<file path="config.mk">
export PLATFORM = asap7
export DESIGN_NAME = alu_result_serializer
export DESIGN_NICKNAME = d
export VERILOG_FILES = /design/src/rtl/alu_result_serializer.sv
export SDC_FILE = /design/constraint.sdc
export NUM_CORES = 1
export LEC_CHECK = 0
export ABC_AREA = 1
export BUFFER_PORTS_ARGS = -buffer_cell BUFx2_ASAP7_75t_R
export CORE_ASPECT_RATIO = 1.1
export CORE_MARGIN = 1.5
export CORE_UTILIZATION = 35
export CORNER = WC
export CTS_CLUSTER_DIAMETER = 8
export DETAILED_ROUTE_END_ITERATION = 16
export GPL_TIMING_DRIVEN = 0
export PLACE_DENSITY = 0.52
export SYNTH_ARGS = -nofsm -noshare
export SYNTH_HDL_FRONTEND = slang
export SYNTH_SLANG_ARGS = --single-unit
</file>
<file path="constraint.sdc">
# times in ps, capacitances in fF
create_clock -name CLK -period 1045 [get_ports CLK]
set_input_delay 104.5 -clock CLK [delete_from_list [all_inputs] [get_ports CLK]]
set_output_delay 104.5 -clock CLK [all_outputs]
set_load 10 [all_outputs]
</file>
<file path="src/rtl/alu_result_serializer.sv">
// Buffers ALU result words in a small FIFO and streams each word out LSB byte first
// over a valid/ready byte handshake, with overflow reporting when the buffer is full.
module alu_result_serializer #(
    parameter int DATA_WIDTH = 16,
    parameter int BYTE_WIDTH = 8,
    parameter int FIFO_DEPTH = 4
) (
    input  logic                  CLK,
    input  logic                  RST,
    input  logic [DATA_WIDTH-1:0] RES_DATA,
    input  logic                  RES_VALID,
    output logic [BYTE_WIDTH-1:0] TX_DATA,
    output logic                  TX_VALID,
    input  logic                  TX_READY,
    output logic                  FIFO_FULL,
    output logic                  OVERFLOW,
    output logic                  BUSY
);

    localparam int NUM_BYTES = DATA_WIDTH / BYTE_WIDTH;
    localparam int PTR_W     = (FIFO_DEPTH > 1) ? $clog2(FIFO_DEPTH) : 1;
    localparam int CNT_W     = $clog2(FIFO_DEPTH + 1);
    localparam int BCNT_W    = (NUM_BYTES > 1) ? $clog2(NUM_BYTES) : 1;

    localparam logic [CNT_W-1:0]  DEPTH_C   = CNT_W'(FIFO_DEPTH);
    localparam logic [BCNT_W-1:0] LAST_BYTE = BCNT_W'(NUM_BYTES - 1);

    typedef enum logic {
        IDLE = 1'b0,
        SEND = 1'b1
    } state_e;

    state_e                state_q, state_d;
    logic [DATA_WIDTH-1:0] mem_q [FIFO_DEPTH];
    logic [PTR_W-1:0]      wr_ptr_q, wr_ptr_d;
    logic [PTR_W-1:0]      rd_ptr_q, rd_ptr_d;
    logic [CNT_W-1:0]      count_q, count_d;
    logic [DATA_WIDTH-1:0] shift_q, shift_d;
    logic [BCNT_W-1:0]     byte_cnt_q, byte_cnt_d;
    logic                  full_q, full_d;
    logic                  overflow_q, overflow_d;

    logic fifo_empty;
    logic handshake;
    logic last_byte;
    logic push;
    logic pop;

    assign fifo_empty = (count_q == '0);
    assign handshake  = (state_q == SEND) && TX_READY;
    assign last_byte  = (byte_cnt_q == LAST_BYTE);

    // Fullness uses the pre-edge count, so a same-cycle pop never rescues a word.
    assign push = RES_VALID && (count_q != DEPTH_C);
    assign pop  = !fifo_empty && ((state_q == IDLE) || (handshake && last_byte));

    always_comb begin
        wr_ptr_d   = wr_ptr_q;
        rd_ptr_d   = rd_ptr_q;
        count_d    = count_q;
        if (push) begin
            wr_ptr_d = wr_ptr_q + PTR_W'(1);
        end
        if (pop) begin
            rd_ptr_d = rd_ptr_q + PTR_W'(1);
        end
        case ({push, pop})
            2'b10:   count_d = count_q + CNT_W'(1);
            2'b01:   count_d = count_q - CNT_W'(1);
            default: count_d = count_q;
        endcase
        full_d     = (count_d == DEPTH_C);
        overflow_d = RES_VALID && (count_q == DEPTH_C);
    end

    always_comb begin
        shift_d    = shift_q;
        byte_cnt_d = byte_cnt_q;
        if (pop) begin
            shift_d    = mem_q[rd_ptr_q];
            byte_cnt_d = '0;
        end else if (handshake && !last_byte) begin
            shift_d    = shift_q >> BYTE_WIDTH;
            byte_cnt_d = byte_cnt_q + BCNT_W'(1);
        end
    end

    // Storage carries no reset; only entries below count_q are ever read.
    always_ff @(posedge CLK) begin
        if (push) begin
            mem_q[wr_ptr_q] <= RES_DATA;
        end
    end

    always_ff @(posedge CLK or negedge RST) begin
        if (!RST) begin
            wr_ptr_q   <= '0;
            rd_ptr_q   <= '0;
            count_q    <= '0;
            full_q     <= 1'b0;
            overflow_q <= 1'b0;
            shift_q    <= '0;
            byte_cnt_q <= '0;
        end else begin
            wr_ptr_q   <= wr_ptr_d;
            rd_ptr_q   <= rd_ptr_d;
            count_q    <= count_d;
            full_q     <= full_d;
            overflow_q <= overflow_d;
            shift_q    <= shift_d;
            byte_cnt_q <= byte_cnt_d;
        end
    end

    always_ff @(posedge CLK or negedge RST) begin
        if (!RST) begin
            state_q <= IDLE;
        end else begin
            state_q <= state_d;
        end
    end

    always_comb begin
        state_d = state_q;
        case (state_q)
            IDLE: begin
                if (!fifo_empty) begin
                    state_d = SEND;
                end
            end
            SEND: begin
                if (handshake && last_byte && fifo_empty) begin
                    state_d = IDLE;
                end
            end
            default: state_d = IDLE;
        endcase
    end

    always_comb begin
        TX_VALID  = 1'b0;
        TX_DATA   = '0;
        if (state_q == SEND) begin
            TX_VALID = 1'b1;
            TX_DATA  = shift_q[BYTE_WIDTH-1:0];
        end
        BUSY      = (state_q == SEND) || !fifo_empty;
        FIFO_FULL = full_q;
        OVERFLOW  = overflow_q;
    end

endmodule

</file>
---- Yosys cells after proc, flatten, opt, wreduce, memory -nomap -nowiden ----
Memory sizes are Yosys's and may differ from the RTL's.
Index checks and enable logic that the tools add are counted.
cells by class
  add/sub/neg operators ................... 5
  equal/unequal tests ..................... 5
  multiplexer cells ....................... 12
  bitwise gates (word level) .............. 1
  reductions and logical operators ........ 13
operators with widths
  operator                                                            number
  16-bit 2-to-1 mux                                                   2
  8-bit 2-to-1 mux                                                    1
  1-bit logical AND                                                   7
  1-bit 2-to-1 mux                                                    7
  3-bit == test, second input constant                                2
  3-bit one-hot mux with 2 select lines                               1
  2-bit by 1-bit adder with 2-bit output, second input constant       2
  3-bit by 1-bit adder with 3-bit output, second input constant       1
  3-bit logical NOT                                                   1
  3-bit inequality test, second input constant                        1
  3-bit by 1-bit subtractor with 3-bit output, second input constant  1
  2-bit by 1-bit == test with 1-bit output, second input constant     1
  2-bit == test, second input constant                                1
  1-bit logical NOT                                                   2
  1-bit logical OR                                                    2
  1-bit one-hot mux with 2 select lines                               1
  2-bit nonzero test                                                  1
  1-bit adder, second input constant                                  1
  1-bit NOT                                                           1
word-level totals
  bits in registers ....................... 27
  bits in writable memories ............... 64
  bits of input ports ..................... 20
  output and inout port bits .............. 12
  logic and storage cells ................. 45
  memories kept ........................... 1
memories
  name   depth  width  rd ports  clocked after memory_dff  wr ports  RTL line  text
  mem_q  4      16     1         0                         1         34        logic [DATA_WIDTH-1:0] mem_q [FIFO_DEPTH];

---- Depth between registers and ports, before layout ----
Gate-level depths: netlist of the first run.
  word-level depth ........................ 7
  depth in mapped cells ................... 8
  depth with buffers taken out ............ 8

---- Worst setup path before layout of the first run ----
Ideal clock, no wire load.
  path kind ............................... register to register
  start ................................... reg state_q
  end ..................................... reg shift_q[6]
  setup time .............................. 39.0 ps
  data arrival time ....................... 360.4 ps
  data required time ...................... 1006.0 ps
  path slack .............................. 645.6 ps
  cell stages (with the launch flop) ...... 8
  path buffers ............................ 1
  clock period less this slack ............ 399.4 ps
  cell sequence ........................... DFFASRHQNx1 > INVx3 > OAI21x1 > NAND2x2 > AND2x4 > INVx3 > BUFx6f > OAI22x1
between the ends
  word-level cells in the longest chain between the ends .. 5
  elaborated cells between the ends (all ways) .. 8
  classes of those cells .................. mux: 1; bitwise: 1; reduce/logical: 6
RTL lines
  item                                                     RTL line  text
  start: declaration                                       33        state_e state_q, state_d;
  start signal: assignment                                 119       state_q <= state_d;
  1-bit logical AND                                        50        assign handshake = (state_q == SEND) && TX_READY;
  1-bit logical AND                                        55        assign pop = !fifo_empty && ((state_q == IDLE) || (handshake && last_byte));
  1-bit logical OR                                         55
  1-bit logical AND                                        55
  16-bit 2-to-1 mux or 2-bit nonzero test (tied branches)  -
  end signal: assignment                                   110       shift_q <= shift_d;
  end: declaration                                         38        logic [DATA_WIDTH-1:0] shift_q, shift_d;
Parallel ways exist; a longest one is shown, timed or not.
A chain may end at the register's enable or synchronous reset.

---- Worst setup path after layout of the first run ----
  start ................................... reg count_q[2]
  end ..................................... out BUSY
between the ends
  word-level cells in the longest chain between the ends .. 3
RTL lines
  item                      RTL line  text
  start: declaration        37        logic [CNT_W-1:0] count_q, count_d;
  start signal: assignment  107       count_q <= count_d;
  3-bit logical NOT         49        assign fifo_empty = (count_q == '0);
  1-bit logical NOT         147       BUSY = (state_q == SEND) || !fifo_empty;
  1-bit logical OR          147
  end: declaration          17        output logic BUSY
No other way between the ends.

==> impl_metrics.env, run 1 <==
export IMPL_cellPowerDensity_nw_per_um2=6836
export IMPL_holdCritPathClass="in -> reg"
export IMPL_whs_ps=28.99
export IMPL_syn2layout_area_growth_pct=14.79
export IMPL_synth_fa_ha_area_share_pct=0
export IMPL_cts_max_path_buffers=2
export IMPL_combPwrFrac_pct=48.9
export IMPL_period_needed_ps=523.0
export IMPL_core_um2=168.4
export IMPL_leakage_nw=722.7
export IMPL_synth_compound_area_share_pct=27.42
export IMPL_final_util_pct=41.13
export IMPL_cp_end_kind="primary output"
export IMPL_cp_arrival_ps=419
export IMPL_clkPwrFrac_pct=13.2
export IMPL_pin_count=32
export IMPL_synth_cells=419
export IMPL_synth_simple_gate_area_share_pct=16.74
export IMPL_layout_nets=507
export IMPL_grt_use_total_pct=6.092
export IMPL_final_area_um2=69.27
export IMPL_routed_via_density=6.458
export IMPL_cts_tree="done"
export IMPL_setup_violations=0
export IMPL_tns_ps=0
export IMPL_port_buffers=31
export IMPL_clkTransAtPathRegs_ps=44
export IMPL_initial_core_util_pct=35.84
export IMPL_synth_seq_cells=91
export IMPL_p_int_mw=0.2953
export IMPL_drive_gt1_share_pct=30.08
export IMPL_drt_wl_total_um=1271
export IMPL_max_slew_margin_pct=42.97
export IMPL_slew_violations=0
export IMPL_seqPwrFrac_pct=37.9
export IMPL_grt_max_degree=28
export IMPL_antenna_left=0
export IMPL_synth_area_um2=60.35
export IMPL_rsz0062_at_grt="no"
export IMPL_n_antenna_cell=0
export IMPL_vias=3823
export IMPL_drt_iter0_drc=52
export IMPL_cts_sinks=91
export IMPL_grt_ovfl_total=0
export IMPL_p_sw_share_pct=37.48
export IMPL_postCtsHoldBufs=0
export IMPL_clk_latency_ps=97
export IMPL_cts_setup_buffers=0
export IMPL_remaining_drc_errors=0
export IMPL_synth_cell_types=32
export IMPL_dp_hpwl_um=903.7
export IMPL_max_freq_mhz=1912
export IMPL_placed_cell_area_um2=66.66
export IMPL_numCtsBuffers=9
export IMPL_worstMarginPinSlew_ps=182.5
export IMPL_cp_data_required_time_ps=941
export IMPL_start_kind="flip-flop"
export IMPL_gp_congestion=0.5227
export IMPL_status="finished clean"
export IMPL_irDropWorstVdd_mv=1.280
export IMPL_die_y_um=16.77
export IMPL_wl_per_cell_um=2.147
export IMPL_grt_pass1_vias=3602
export IMPL_maxCapViolations=0
export IMPL_drt_pass1_iterations=2
export IMPL_die_area_um2=260.3
export IMPL_timing_final_crit_share_pct=50.05
export IMPL_rows=50
export IMPL_cts_htree_levels=3
export IMPL_root_buffer="BUFx4"
export IMPL_cts_resized_gates=0
export IMPL_synth_warning_count=1
export IMPL_synth_area_per_cell_um2=0.1440
export IMPL_synth_comb_area_leader="compound AO/OA/AOI/OAI gates"
export IMPL_grt_first_pass_wirelength_um=1947
export IMPL_synthXorXnorAreaFrac_pct=1.619
export IMPL_worstPathMaxFanout=5
export IMPL_switchingPower_mw=0.1775
export IMPL_dieWidth_um=15.52
export IMPL_finalClockSkew_ps=7.475
export IMPL_finalHoldViolCount=0
export IMPL_crit_type="reg -> out"
export IMPL_yosysSeqAreaShare_pct=47.89
## cell usage after synthesis
master       instances  area [um2]
INVx1               19      0.8311
OR3x1                1     0.08748
XOR2x1               1      0.1750
OR3x2                1      0.1021
AND3x4               1      0.2041
INVx3                2      0.1458
NOR2x1              43       3.762
BUFx4f               1      0.1166
AOI21x1              4      0.4666
BUFx2               10      0.7290
AND2x2               2      0.1750
BUFx12f              2      0.5249
DFFASRHQNx1         27       10.24
OAI21x1             14       1.633
XOR2x2               5      0.8019
AO21x1              85       7.436
TIEHIx1              1     0.04374
BUFx6f               5      0.7290
AND3x1              10      0.8748
OA21x2              31       3.164
AND2x4               2      0.2916
OAI22x1              8       1.166
DFFHQNx1            64       18.66
NOR3x1               1      0.1604
NOR3x2               1      0.2916
BUFx3                8      0.6998
OA211x2              2      0.2333
AO21x2              24       2.449
NOR2x2               2      0.2916
NAND3x1              1      0.1604
NAND2x1             39       3.412
NAND2x2              2      0.2916
## cell families (layout without fill, tap and decap cells)
logic type	count (synthesis)	count (layout)
buffers and inverters	47	94
xor gates and xnor gates	6	6
other	1	27
DFF	91	91
and+or+nand+nor	106	106
AOI/OAI and AO/OA	168	168
## per-layer routing
layer | wire length (um) | vias up | GRT usage (%) | part of all wire, %
M3 | 611 | 138 | 12.18 | 48
M5 | 35 | 2 | 2.147 | 2.8
M1 | - | 1513 | - | -
M7 | 0 | - | 0 | 0
M4 | 64 | 28 | 1.433 | 5.0
M2 | 558 | 2142 | 13.84 | 44
M6 | 1 | 0 | 0 | 0.079
## metrics by stage
step / instances / setup slack (ps) / power (mW)
2_1_floorplan: 445 / 645.6 / 0.3825
4_1_cts: 592 / 514.4 / 0.4765
6_report: 592 / 522.0 / 0.4735
3_5_place_dp: 576 / 618.3 / 0.4159
5_1_grt: 592 / 500.9 / 0.4917
3_3_place_gp: 576 / 621.5 / 0.4138
## cells in the final DEF (no fill, tap or decap), drive strengths merged, types with 14 or more instances in the layout
| cell type | Yosys | final |
|---|---|---|
| DFFASRHQN | 27 | 27 |
| OA21 | 31 | 31 |
| TIEHI | 1 | 27 |
| NAND2 | 41 | 41 |
| NOR2 | 45 | 45 |
| AO21 | 109 | 109 |
| OAI21 | 14 | 14 |
| INV | 21 | 24 |
| BUF | 26 | 69 |
| DFFHQN | 64 | 64 |
## registers in the layout, summed over array words and instances, names as in the netlist, 2 cells and up
name / flops
mem_q: 64
shift_q: 16
count_q: 3
rd_ptr_q: 2
wr_ptr_q: 2
## area by class of cell
| class | instances | area [um2] |
|---|---|---|
| sequential | 91 | 28.90 |
| timing repair buffer | 31 | 2.260 |
| multi-input combinational | 280 | 27.63 |
| inverter | 21 | 0.9769 |
| tap | 100 | 2.916 |
| fill | 887 | 99.13 |
| clock inverter | 4 | 0.6124 |
| clock buffer | 12 | 1.997 |
| buffer | 26 | 2.799 |
| tie | 27 | 1.181 |
## power by group through the flow
| stage | Clock [mW] | Combinational [mW] | Sequential, mW |
|---|---|---|---|
| 2_1_floorplan | 0 | 0.203 | 0.179 |
| 3_3_place_gp | 0 | 0.231 | 0.183 |
| 3_5_place_dp | 0 | 0.233 | 0.183 |
| 4_1_cts | 0.0632 | 0.233 | 0.180 |
| 5_1_grt | 0.0658 | 0.243 | 0.182 |
| 6_report | 0.0623 | 0.232 | 0.179 |
## worst max-delay path, stage by stage, from the launching register on
cell and delay, ps:
DFFASRHQNx1 131, NAND3x1 69, INVx1 37, NAND2x1 22
BUFx2 61
## path summary, 6_finish.rpt
kind | start | to | slack [ps] | cells past startpoint
max reg2reg | count_q[0] | mem_q[0][7] | 610 | 6
max | count_q[2] | BUSY | 522 | 4
min | RES_VALID | OVERFLOW | 29 | 2
max in group asynchronous | RST | shift_q[11] | 969 | 1
min in group asynchronous | RST | count_q[2] | 30 | 1
min reg2reg | shift_q[15] | shift_q[15] | 81 | 1
Power figures use the tool's default switching activity.
==> inputs of run 2 (changes only) <==
- PLACE_DENSITY: 0.52 -> 0.54
- clock period: 1045 -> 440 ps (I/O delays scaled with it)
==> impl_metrics.env, run 2 (synthesis results as in run 1) <==
export IMPL_status="finished clean"
export IMPL_drt_iter0_drc=80
export IMPL_root_buffer="BUFx4"
export IMPL_nFillCells=862
export IMPL_use_m3_pct=11.89
export IMPL_antenna_left=0
export IMPL_cts_sinks=91
export IMPL_worstPathMaxFanout=10
export IMPL_timing_rr_start="count_q[0]"
export IMPL_setup_violations=0
export IMPL_leakage_nw=730.9
export IMPL_irDropWorstVdd_mv=2.731
export IMPL_use_m2_pct=13.69
export IMPL_dp_hpwl_um=885.5
export IMPL_core_um2=168.4
export IMPL_regMostFlops="mem_q"
export IMPL_clk_latency_ps=97
export IMPL_regToRegSetupSlack_ps=14
export IMPL_syn2layout_area_growth_pct=16.55
export IMPL_min_to="mem_q[2][14]"
export IMPL_port_buffers=31
export IMPL_numCtsBuffers=9
export IMPL_crit_start="count_q[0]"
export IMPL_grt_pass1_vias=3726
export IMPL_pin_count=32
export IMPL_crit_type="reg -> reg"
export IMPL_timing_final_crit_share_pct=96.87
export IMPL_holdCritPathClass="in -> reg"
export IMPL_cts_tree="done"
export IMPL_max_slew_margin_pct=41.46
export IMPL_period_needed_ps=426.2
export IMPL_drt_pass1_iterations=2
export IMPL_fin_cells=620
export IMPL_slew_violations=0
export IMPL_die_area_um2=260.3
export IMPL_r2r_end="mem_q[0][7]"
export IMPL_worstHoldStart="RES_DATA[14]"
export IMPL_remaining_drc_errors=0
export IMPL_grt_max_degree=28
export IMPL_cts_htree_levels=3
export IMPL_final_cell_mix="85 x AO21x1, 66 x BUFx2, 64 x DFFHQNx1"
export IMPL_cp_data_required_time_ps=518
export IMPL_maxCapViolations=0
export IMPL_start_kind="flip-flop"
export IMPL_dieWidth_um=15.52
export IMPL_cellPowerDensity_nw_per_um2=15520
export IMPL_n_antenna_cell=0
export IMPL_busiest_layer="M2"
export IMPL_drive_gt1_share_pct=33.85
export IMPL_initial_core_util_pct=35.84
export IMPL_routed_via_density=6.361
export IMPL_rsz0062_at_grt="no"
export IMPL_cp_arrival_ps=504
export IMPL_clkTransAtPathRegs_ps=43
export IMPL_layout_nets=535
export IMPL_cp_end_kind="flip-flop"
export IMPL_grt_first_pass_wirelength_um=1935
export IMPL_max_freq_mhz=2346
export IMPL_wl_per_cell_um=1.998
export IMPL_largest_register_ffs=64
export IMPL_worstMarginPinSlew_ps=187.3
export IMPL_cts_max_path_buffers=2
export IMPL_register_area_um2=28.90
export IMPL_multi_input_area_um2=27.63
export IMPL_grt_use_total_pct=5.975
export IMPL_reg_largest_list="mem_q: 64 flops, shift_q: 16 flops, count_q: 3 flops"
export IMPL_vias=3944
export IMPL_reg2regPathDepth=7
export IMPL_placedCellCount=576
export IMPL_finalClockSkew_ps=7.203
export IMPL_final_common_cell="AO21x1"
export IMPL_grt_ovfl_total=0
export IMPL_rows=50
export IMPL_whs_ps=6.790
export IMPL_gp_congestion=0.5257
export IMPL_die_y_um=16.77
export IMPL_tns_ps=0
export IMPL_grtUsagem4_pct=1.463
export IMPL_finalHoldViolCount=0
export IMPL_drt_wl_total_um=1239
export IMPL_holdPathStages=3
## run 2: worst max-delay path by stage
stage / cells past startpoint / slack [ps] / endpoint
floorplan: 7 / 41 / shift_q[6]
global placement: 6 / 16 / mem_q[0][6]
detailed placement: 6 / 13 / mem_q[0][10]
CTS: 4 / 6 / BUSY
global route: 7 / 0.4 / mem_q[0][7]
finish: 7 / 14 / mem_q[0][7]
## run 2: stage by stage
stage / power (mW) / instance area [um2] / utilization (%) / worst slack, ps
final: 1.091 / 70.33 / 41.77 / 13.79
after CTS: 1.096 / 70.10 / 41.63 / 5.984
after detailed placement: 0.9852 / 66.66 / 39.58 / 12.53
after global routing: 1.134 / 70.33 / 41.77 / 0.3679
after floorplan: 0.9076 / 61.48 / - / 40.56
after global placement: 0.9807 / 66.66 / 39.58 / 16.25
## run 2: final cells by class
| class | count | area share (%) |
|---|---|---|
| sequential | 91 | 41.09 |
| multi-input combinational | 280 | 39.28 |
| timing repair buffer | 59 | 6.157 |
| tap | 100 | 4.146 |
| buffer | 26 | 4.001 |
| tie | 27 | 1.679 |
| clock buffer | 11 | 1.638 |
| inverter | 21 | 1.389 |
| clock inverter | 5 | 0.6219 |
## run 2: worst max-delay path, cell delays in order (launching register included)
cell	delay, ps
DFFASRHQNx1	109
BUFx3	42
NAND2x1	25
OAI21x1	42
OR3x2	81
BUFx6f	44
NAND2x1	22
OA21x2	34
## run 2: report_power, final
group / switching (mW) / internal (mW) / leakage [nW]
logic: 0.284 / 0.277 / 441
registers: 0.0670 / 0.355 / 264
clock network: 0.0672 / 0.0402 / 25.7
## run 2: layer usage
layer  wire, um  part of all wire, %
M5           34                  2.7
M3          596                   48
M4           79                  6.4
M2          529                   43
M6            0                    0
M7            0                    0
## run 2: what timing repair did
action	4_1_cts	5_1_grt
endpoints found under the setup margin	1	13
pin swaps	1	2
gates cloned	0	0
setup buffers	4	2
gates resized for setup	0	1
hold buffers	21	1
hold endpoints to repair	92	1
==> inputs of run 3 (changes only) <==
==> constraint.sdc (replaced) <==
# times in ps, capacitances in fF
create_clock -name CLK -period 440 [get_ports CLK]
set_input_delay 22 -clock CLK [delete_from_list [all_inputs] [get_ports CLK]]
set_output_delay 22 -clock CLK [all_outputs]
set_load 10 [all_outputs]
==> impl_metrics.env, run 3 (synthesis results as in run 1) <==
export IMPL_irDropWorstVdd_mv=2.746
export IMPL_cpPeakStageDelay_ps=129
export IMPL_crit_start="rd_ptr_q[1]"
export IMPL_worstPathMaxFanout=10
export IMPL_port_buffers=31
export IMPL_cts_max_path_buffers=2
export IMPL_regMostFlops="mem_q"
export IMPL_total_power_mw=1.093
export IMPL_crit_type="reg -> reg"
export IMPL_initial_core_util_pct=35.84
export IMPL_wl_per_cell_um=1.986
export IMPL_numCtsBuffers=9
export IMPL_timing_final_crit_share_pct=96.30
export IMPL_grt_max_degree=28
export IMPL_pin_count=32
export IMPL_path_cells="INVx1 > BUFx2 > AO21x1 > AO21x1 > AO21x1 > OAI21x1"
export IMPL_nFillCells=876
export IMPL_root_buffer="BUFx4"
export IMPL_grt_pass1_vias=3813
export IMPL_tns_ps=0
export IMPL_final_common_cell="BUFx2"
export IMPL_drive_gt1_share_pct=36.18
export IMPL_final_cell_mix="87 x BUFx2, 85 x AO21x1, 64 x DFFHQNx1"
export IMPL_routed_via_density=6.269
export IMPL_setup_violations=0
export IMPL_reg_largest_list="mem_q: 64 flops, shift_q: 16 flops, count_q: 3 flops"
export IMPL_die_area_um2=260.3
export IMPL_maxCapViolations=0
export IMPL_status="finished clean"
export IMPL_finalHoldViolCount=0
export IMPL_clk_latency_ps=97
export IMPL_cts_htree_levels=3
export IMPL_start_kind="flip-flop"
export IMPL_syn2layout_area_growth_pct=18.80
export IMPL_n_antenna_cell=0
export IMPL_max_slew_margin_pct=41.29
export IMPL_drt_wl_total_um=1269
export IMPL_holdCritPathClass="in -> reg"
export IMPL_cellPowerDensity_nw_per_um2=15250
export IMPL_grt_use_total_pct=6.078
export IMPL_critPathBufInv=2
export IMPL_vias=4006
export IMPL_path_delay_family="compound AO/OA/AOI/OAI gates"
export IMPL_cp_arrival_ps=489
export IMPL_placed_cell_area_um2=66.66
export IMPL_finalClockSkew_ps=7.339
export IMPL_max_freq_mhz=2360
export IMPL_timing_rr_start="rd_ptr_q[1]"
export IMPL_critPathMostFrequentCell="AO21x1"
export IMPL_cp_endpoint="shift_q[14]"
export IMPL_rsz0062_at_grt="no"
export IMPL_largest_register_ffs=64
export IMPL_r2r_end="shift_q[14]"
export IMPL_remaining_drc_errors=0
export IMPL_drt_iter0_drc=82
export IMPL_grt_first_pass_wirelength_um=1973
export IMPL_gp_congestion=0.5257
export IMPL_grt_ovfl_total=0
export IMPL_worstMarginPinSlew_ps=187.9
export IMPL_worst_path_max_delay_cell="DFFASRHQNx1"
export IMPL_antenna_left=0
export IMPL_register_area_um2=28.90
export IMPL_core_um2=168.4
export IMPL_final_util_pct=42.57
export IMPL_cp_data_required_time_ps=505
export IMPL_leakage_nw=748.8
export IMPL_cts_tree="done"
export IMPL_worst_path_stages=6
export IMPL_rows=50
export IMPL_layout_nets=554
export IMPL_dieWidth_um=15.52
export IMPL_reg2regPathDepth=6
export IMPL_period_needed_ps=423.7
export IMPL_drt_pass1_iterations=2
export IMPL_multi_input_area_um2=27.63
export IMPL_clkTransAtPathRegs_ps=41
export IMPL_cts_sinks=91
export IMPL_final_area_um2=71.69
export IMPL_die_y_um=16.77
export IMPL_dp_hpwl_um=885.5
export IMPL_regToRegSetupSlack_ps=16
export IMPL_slew_violations=0
export IMPL_cp_end_kind="flip-flop"
[run 3: cell types whose count changed in the layout (fill, tap and decap cells not counted), sizes merged]
cell  delta
BUF     +19
[run 3: final cells by class]
cell class / count / share of cell area, %
well taps: 100 / 4.068
clock buffers: 11 / 1.607
multi-input cells: 280 / 38.54
plain buffers: 26 / 3.905
repair buffers: 78 / 7.952
tie cells: 27 / 1.647
inverters: 21 / 1.363
flip-flops and latches: 91 / 40.31
clock inverters: 5 / 0.6101
[run 3: per-layer routing]
| layer | GRT usage, % | part of all wire, % | routed length, um | up-vias |
|---|---|---|---|---|
| M2 | 13.83 | 43 | 545 | 2234 |
| M7 | 0 | 0 | 0 | - |
| M6 | 0 | 0 | 0 | 0 |
| M1 | - | - | - | 1606 |
| M5 | 1.992 | 2.7 | 34 | 0 |
| M4 | 1.463 | 5.7 | 72 | 29 |
| M3 | 12.21 | 49 | 616 | 137 |
[run 3: through the flow]
| stage | std cells | hold WS (ps) | setup slack (ps) |
|---|---|---|---|
| 6_report | 639 | 8.132 | 16.26 |
| 5_1_grt | 639 | 4.217 | 3.108 |
| 4_1_cts | 634 | 0.4922 | 2.298 |
| 3_5_place_dp | 576 | 58.03 | 12.53 |
| 3_3_place_gp | 576 | 57.14 | 16.25 |
| 2_1_floorplan | 445 | -6.248 | 40.56 |
[run 3: what timing repair did]
action / CTS / global route
setup buffers: 2 / 4
endpoints found under the setup margin: 1 / 26
resized for setup: 0 / 1
hold buffers: 40 / 1
pin swaps: 0 / 2
endpoints found under the hold margin: 95 / 1
[run 3: worst min-delay path: cells and delay by family]
| family | cells | cell delay, ps |
|---|---|---|
| buf+inv | 2 | 46 |
| compound gates | 1 | 21 |
| xor+xnor | 1 | 43 |
[run 3: report_power, final]
group	switching [mW]	total (mW)	internal, mW	leakage, nW
Combinational	0.283	0.561	0.278	459
Sequential	0.0695	0.425	0.355	264
Clock	0.0671	0.107	0.0402	25.7
[run 3: how the worst min path moves through the flow]
stage / from / endpoint / depth (start not counted)
after global routing: RES_VALID / wr_ptr_q[0] / 4
after floorplan: RST / FIFO_FULL / 0
final: RES_VALID / wr_ptr_q[0] / 4
after CTS: RES_DATA[15] / mem_q[1][15] / 4
after global placement: RES_VALID / OVERFLOW / 2
after detailed placement: RES_VALID / OVERFLOW / 2
